## config.mk

```make
export PLATFORM = asap7
export DESIGN_NAME = bus_source_arbiter_flat
export DESIGN_NICKNAME = d
export VERILOG_FILES = /design/src/rtl/bus_source_arbiter_if.sv /design/src/rtl/bus_source_arbiter.sv /design/src/flat_wrapper.sv
export SDC_FILE = /design/constraint.sdc
export NUM_CORES = 1
export LEC_CHECK = 0
export BUFFER_PORTS_ARGS = -buffer_cell BUFx2_ASAP7_75t_R
export CELL_PAD_IN_SITES_DETAIL_PLACEMENT = 0
export CELL_PAD_IN_SITES_GLOBAL_PLACEMENT = 2
export CORE_ASPECT_RATIO = 1.75
export CORE_MARGIN = 1.5
export CORE_UTILIZATION = 38
export CORNER = TC
export CTS_BUF_LIST = BUFx4_ASAP7_75t_R BUFx8_ASAP7_75t_R
export DETAILED_ROUTE_END_ITERATION = 10
export GPL_ROUTABILITY_DRIVEN = 1
export GPL_TIMING_DRIVEN = 0
export PLACE_DENSITY = 0.83
export SLEW_MARGIN = 15
export SYNTH_ARGS = -nofsm -noshare
export SYNTH_HDL_FRONTEND = slang
export SYNTH_SLANG_ARGS = --single-unit
```

## constraint.sdc

```tcl
# times in ps, capacitances in fF
create_clock -name clk -period 480 [get_ports clk]
set_clock_uncertainty 10 [all_clocks]
set_input_delay 72 -clock clk [delete_from_list [all_inputs] [get_ports clk]]
set_output_delay 72 -clock clk [all_outputs]
set_load 5 [all_outputs]
```

## src/rtl/bus_source_arbiter_if.sv

```systemverilog
// Request/grant bundle between the control unit's register-out requests and the bus-select arbiter.
interface bus_source_arbiter_if #(
    parameter int N_SRC = 24,
    parameter int SEL_W = 5
) ();
    logic [N_SRC-1:0] req;
    logic             done;
    logic [N_SRC-1:0] gnt;
    logic [SEL_W-1:0] bus_sel;
    logic             bus_busy;
    logic             timeout_err;
    logic [SEL_W-1:0] err_src;

    modport master (
        output req, done,
        input  gnt, bus_sel, bus_busy, timeout_err, err_src
    );

    modport slave (
        input  req, done,
        output gnt, bus_sel, bus_busy, timeout_err, err_src
    );
endinterface

```

## src/rtl/bus_source_arbiter.sv

```systemverilog
// Round-robin arbiter for the internal CPU bus: one source at a time, 5-bit select
// (31 = no driver), one-hot grant, hold-time watchdog with a sticky error flag.
module bus_source_arbiter #(
    parameter int N_SRC   = 24,
    parameter int SEL_W   = 5,
    parameter int TIMEOUT = 16
) (
    input  logic                 clk,
    input  logic                 clr,
    bus_source_arbiter_if.slave  bus
);
    typedef enum logic [1:0] {IDLE, GRANT, RELEASE} state_t;

    localparam logic [SEL_W-1:0] NO_SEL   = '1;
    localparam logic [N_SRC-1:0] ONE      = N_SRC'(1);
    localparam logic [7:0]       LAST_CNT = 8'(TIMEOUT - 1);
    localparam logic [SEL_W-1:0] PTR_RST  = SEL_W'(N_SRC - 1);

    state_t           state, state_n;
    logic [N_SRC-1:0] gnt_q, gnt_n;
    logic [SEL_W-1:0] sel_q, sel_n;
    logic             busy_q, busy_n;
    logic             terr_q, terr_n;
    logic [SEL_W-1:0] esrc_q, esrc_n;
    logic [SEL_W-1:0] ptr_q, ptr_n;
    logic [7:0]       cnt_q, cnt_n;

    logic             any_req, owner_req;
    logic [SEL_W-1:0] win, hi_win, lo_win, j;
    logic             hi_found;

    // Lowest set index above ptr wins; if none, wrap to the lowest set index overall.
    always_comb begin
        hi_win   = '0;
        lo_win   = '0;
        hi_found = 1'b0;
        j        = '0;
        for (int unsigned i = N_SRC; i > 0; i--) begin
            j = SEL_W'(i - 1);
            if (bus.req[j]) begin
                lo_win = j;
                if (j > ptr_q) begin
                    hi_win   = j;
                    hi_found = 1'b1;
                end
            end
        end
        win = hi_found ? hi_win : lo_win;
    end

    assign any_req   = |bus.req;
    assign owner_req = |(bus.req & gnt_q);

    always_comb begin
        state_n = state;
        gnt_n   = gnt_q;
        sel_n   = sel_q;
        busy_n  = busy_q;
        terr_n  = terr_q;
        esrc_n  = esrc_q;
        ptr_n   = ptr_q;
        cnt_n   = cnt_q;
        case (state)
            IDLE, RELEASE: begin
                if (any_req) begin
                    state_n = GRANT;
                    gnt_n   = ONE << win;
                    sel_n   = win;
                    busy_n  = 1'b1;
                    ptr_n   = win;
                    cnt_n   = '0;
                end else begin
                    state_n = IDLE;
                end
            end
            GRANT: begin
                if (bus.done || !owner_req || cnt_q == LAST_CNT) begin
                    state_n = RELEASE;
                    gnt_n   = '0;
                    sel_n   = NO_SEL;
                    busy_n  = 1'b0;
                    cnt_n   = '0;
                    // Only a genuine expiry flags an error; done or a dropped request take precedence.
                    if (!bus.done && owner_req) begin
                        terr_n = 1'b1;
                        esrc_n = sel_q;
                    end
                end else begin
                    cnt_n = cnt_q + 8'd1;
                end
            end
            default: state_n = IDLE;
        endcase
    end

    always_ff @(posedge clk) begin
        if (clr) begin
            state  <= IDLE;
            gnt_q  <= '0;
            sel_q  <= NO_SEL;
            busy_q <= 1'b0;
            terr_q <= 1'b0;
            esrc_q <= NO_SEL;
            ptr_q  <= PTR_RST;
            cnt_q  <= '0;
        end else begin
            state  <= state_n;
            gnt_q  <= gnt_n;
            sel_q  <= sel_n;
            busy_q <= busy_n;
            terr_q <= terr_n;
            esrc_q <= esrc_n;
            ptr_q  <= ptr_n;
            cnt_q  <= cnt_n;
        end
    end

    assign bus.gnt         = gnt_q;
    assign bus.bus_sel     = sel_q;
    assign bus.bus_busy    = busy_q;
    assign bus.timeout_err = terr_q;
    assign bus.err_src     = esrc_q;
endmodule

```

## src/flat_wrapper.sv

```systemverilog
// flat-port wrapper written by rule: the top's interface ports become plain ports
module bus_source_arbiter_flat 
#(
    parameter int N_SRC   = 24,
    parameter int SEL_W   = 5,
    parameter int TIMEOUT = 16
)
  (clk, clr, bus_req, bus_done, bus_gnt, bus_bus_sel, bus_bus_busy, bus_timeout_err, bus_err_src);
  bus_source_arbiter_if #(.N_SRC(N_SRC), .SEL_W(SEL_W)) bus_i ();
  input  logic clk;
  input  logic clr;
  input wire logic [$bits(bus_i.req)-1:0] bus_req;
  input wire logic [$bits(bus_i.done)-1:0] bus_done;
  output wire logic [$bits(bus_i.gnt)-1:0] bus_gnt;
  output wire logic [$bits(bus_i.bus_sel)-1:0] bus_bus_sel;
  output wire logic [$bits(bus_i.bus_busy)-1:0] bus_bus_busy;
  output wire logic [$bits(bus_i.timeout_err)-1:0] bus_timeout_err;
  output wire logic [$bits(bus_i.err_src)-1:0] bus_err_src;
  assign bus_i.req = bus_req;
  assign bus_i.done = bus_done;
  assign bus_gnt = bus_i.gnt;
  assign bus_bus_sel = bus_i.bus_sel;
  assign bus_bus_busy = bus_i.bus_busy;
  assign bus_timeout_err = bus_i.timeout_err;
  assign bus_err_src = bus_i.err_src;
  bus_source_arbiter #(.N_SRC(N_SRC), .SEL_W(SEL_W), .TIMEOUT(TIMEOUT)) u_core (.clk(clk), .clr(clr), .bus(bus_i));
endmodule
```

==> summary.md <==
| Metric | Value |
|---|---|
| Outcome | `finished, final reports clean` |
| Syn nets | `472` |
| Setup bufs post-CTS | `0` |
| Clock Pin Slew Worst Setup and Hold Paths | `30 ps` |
| Mapped Cells | `445` |
| Area leader, netlist | `DFFHQNx1` |
| Pwr/cell area | `10100 nW/um^2` |
| Count of final hold-check violations | `0` |
| Die area | `225 um^2` |
| Final GP Congestion | `0.572` |
| Worst-Margin Slew | `74.3 ps` |
| Slew Limit Fails | `0` |
| CTS max path bufs | `2` |
| Row cnt | `57` |
| Top cell type's share of synthesized area | `27.6%` |
| Port buffer count | `56` |
| Hold Path Class | `register to register` |
| DR vias/cell | `roughly 7.3` |
| TritonCTS clock tree | `built` |
| Yosys warns | `1` |
| FILL cells | `a little under 800` |
| Adder-Cell Fraction of Synth Area | `0%` |
| All-Layer GR Usage | `under 10%` |
| Chip height | `18.7 um` |
| Final worst setup slack | `approximately 25 ps` |
| Slowest stage delay, CP | `77 ps` |
| # setup viols final | `0` |
| DRT M2 WL | `507 um` |
| DRC viols | `0` |
| Io pins | `63` |
| Tmin final | `455 ps` |
| Top_reg_cell synth | `DFFHQNx1` |
| Fmax | `approximately 2200 MHz` |
| Synth-to-Final Area Change | `15.6%` |
| Post-CTS resize count | `0` |
| Number of max-cap violations | `0` |
| GRT overflow | `0` |
| Routed wl M4 | `140 um` |
| Initial Util | `39.0%` |
| Critical path startpoint category | `register` |
| CTS Hold Bufs | `0` |
| CTS Root Cell | `BUFx4` |
| Compound-Gate Fraction of Synth Area | `32.4%` |
| Die X | `12.0 um` |
| First-pass GRT wire length | `between 2000 and 2500 um` |
| DR iter-0 viols | `78` |
| First drt pass iteration count | `4` |
| Post-synth cell types | `43` |
| Largest family of logic cells by synthesized area | `compound AO/OA/AOI/OAI gates` |
| Avg WL per Cell | `approximately 2.4 um` |
| Post-Place Setup Slack | `26.7 ps` |
| CP max FO | `10` |
| CP endpoint kind | `register` |
| Pin count of the biggest net entering global routing | `17` |
| Share of layout cells above drive strength 1 | `34.6%` |
| Core Area | `138 um^2` |
| Post-synth ARST share | `0%` |
| Req. time, crit path | `519 ps` |
| M3 WL | `822 um` |
| Slew margin rel. | `76.8%` |
| Post-synthesis sequential area ratio | `27.6%` |
| Xor/xnor cell area share of the yosys netlist | `less than 1%` |
| Crit path DAT | `between 400 and 500 ps` |
| Vias | `4530` |
| P_leak | `53.7 nW` |
| Vias in the first global route | `approximately 4200` |
| Clk Latency, worst-skew pair | `roughly 60 ps` |
| DRT Wirelength | `1510 um` |
| CTS sink cnt | `a little over 50` |
| Multi-input gate area | `33.9 um^2` |
| ANT cells | `0` |
| Mean Syn Cell Area | `0.121 um^2` |
| Worst path cell trace | `BUFx2 > OA211x2 > AO21x1 > OR4x1 > OR2x2 > NOR3x1 > AO32x2 > AND3x1 > AO221x2` |
| CTS H-tree lvls | `2` |
| RSZ-0062 raised after global routing | `false` |
| DP HPWL | `1220 um` |
| Register area | `14.9 um^2` |
| Mapped Area | `53.9 um^2` |
| Post-detailed-route count of antenna-violating nets | `0` |
| Critical path's slowest cell | `DFFHQNx1` |
| Fin nets | `535` |
| Period Utilization, post-route | `94.8%` |
| Kind of critical path | `register to register` |
| Setup TNS | `0 ps` |
| Simple-Gate Fraction of Synth Area | `30.0%` |
| Seq cells post-synth | `51` |
| Peak VDD IR | `2.09 mV` |
| CTS buffer count | `5` |
| Top cells by area, synth | `DFFHQNx1, AND3x1, AO21x1` |
==> registers in the layout, summed over array words and instances (netlist names) <==
| register | cells |
|---|---|
| u_core.bus.timeout_err | 1 |
| u_core.state | 2 |
| u_core.bus.gnt | 24 |
| u_core.ptr_q | 5 |
| u_core.bus.err_src | 5 |
| u_core.bus.bus_sel | 5 |
| u_core.bus.bus_busy | 1 |
| u_core.cnt_q | 8 |
==> final timing paths <==
check                                         from                 end  slack [ps]  depth (start not counted)
worst max register to register     u_core.ptr_q[4]  u_core.bus.gnt[11]          25                          9
worst min register to register  u_core.bus.gnt[12]  u_core.bus.gnt[12]          42                          1
worst max-delay path               u_core.ptr_q[4]  u_core.bus.gnt[11]          25                          9
worst min-delay path            u_core.bus.gnt[12]  u_core.bus.gnt[12]          42                          1
==> cells by family after synthesis <==
logic type / Yosys count
and+or+nand+nor: 168
AOI/OAI and AO/OA: 138
buffers and inverters: 86
DFF: 51
xor gates and xnor gates: 2
==> where the power goes <==
group / total (mW) / leakage, nW / switching, mW / internal (mW)
sequential: 0.175 / 11.2 / 0.0148 / 0.161
clock: 0.0695 / 0.935 / 0.0443 / 0.0252
combinational: 0.386 / 41.5 / 0.230 / 0.156
total: 0.631 / 53.7 / 0.289 / 0.342
==> final cells by class <==
class                      count  share of cell area (%)
tap                          114                    5.34
clock buffer                   6                   0.983
timing repair buffer          56                    6.56
buffer                        28                    4.10
inverter                      58                    4.07
multi-input combinational    308                    54.4
sequential                    51                    23.9
clock inverter                 2                   0.632
==> through the flow <==
step / power (mW) / hold slack (ps) / std cells / instance area (um^2) / util [%]
finish: 0.631 / 42.0 / 623 / 62.3 / 45.1
global route: 0.652 / 43.1 / 623 / 62.3 / 45.1
CTS: 0.631 / 41.8 / 623 / 62.3 / 45.1
detailed placement: 0.565 / 42.2 / 615 / 61.3 / 44.4
global placement: 0.565 / 42.2 / 615 / 61.3 / 44.4
floorplan: 0.497 / 40.6 / 445 / 53.9 / -
==> synthesized netlist by cell type (all sizes together), types with 11 or more instances <==
library cell	number
AND2	22
AND3	36
AO21	31
AO221	11
AOI21	12
AOI22	14
BUF	28
DFFHQN	51
INV	58
NAND2	25
NOR2	18
OA21	15
OAI22	12
OR3	24
OR4	17
==> critical path, delay by kind of cell, from the launching register on <==
kind / cells / cell delay, ps
buffers and inverters: 1 / 44
AOI/OAI and AO/OA: 4 / 158
DFF: 1 / 77
and+or+nand+nor: 4 / 153
==> layer usage <==
metal  vias to the layer above  track usage, %  share of wire, %
M1                        1737               -                 -
M2                        2463            15.6                34
M3                         296            19.0                54
M4                          34            2.13               9.3
M5                           0            1.66               2.7
M6                           0               0                 0
M7                           -               0                 0
==> placed cells by master (no fill, tap or decap), types with 10 or more instances in the layout <==
master,Yosys,final
BUFx2,21,77
INVx1,58,58
DFFHQNx1,51,51
AND3x1,35,35
AO21x1,30,30
NAND2x1,24,24
OR3x1,22,22
AND2x2,17,17
NOR2x1,17,17
OR4x1,16,16
OA21x2,15,15
AOI22x1,14,14
AOI21x1,12,12
OAI22x1,12,12
AO221x2,11,11
OAI21x1,10,10
No activity file was read; power rests on OpenSTA's default activity.
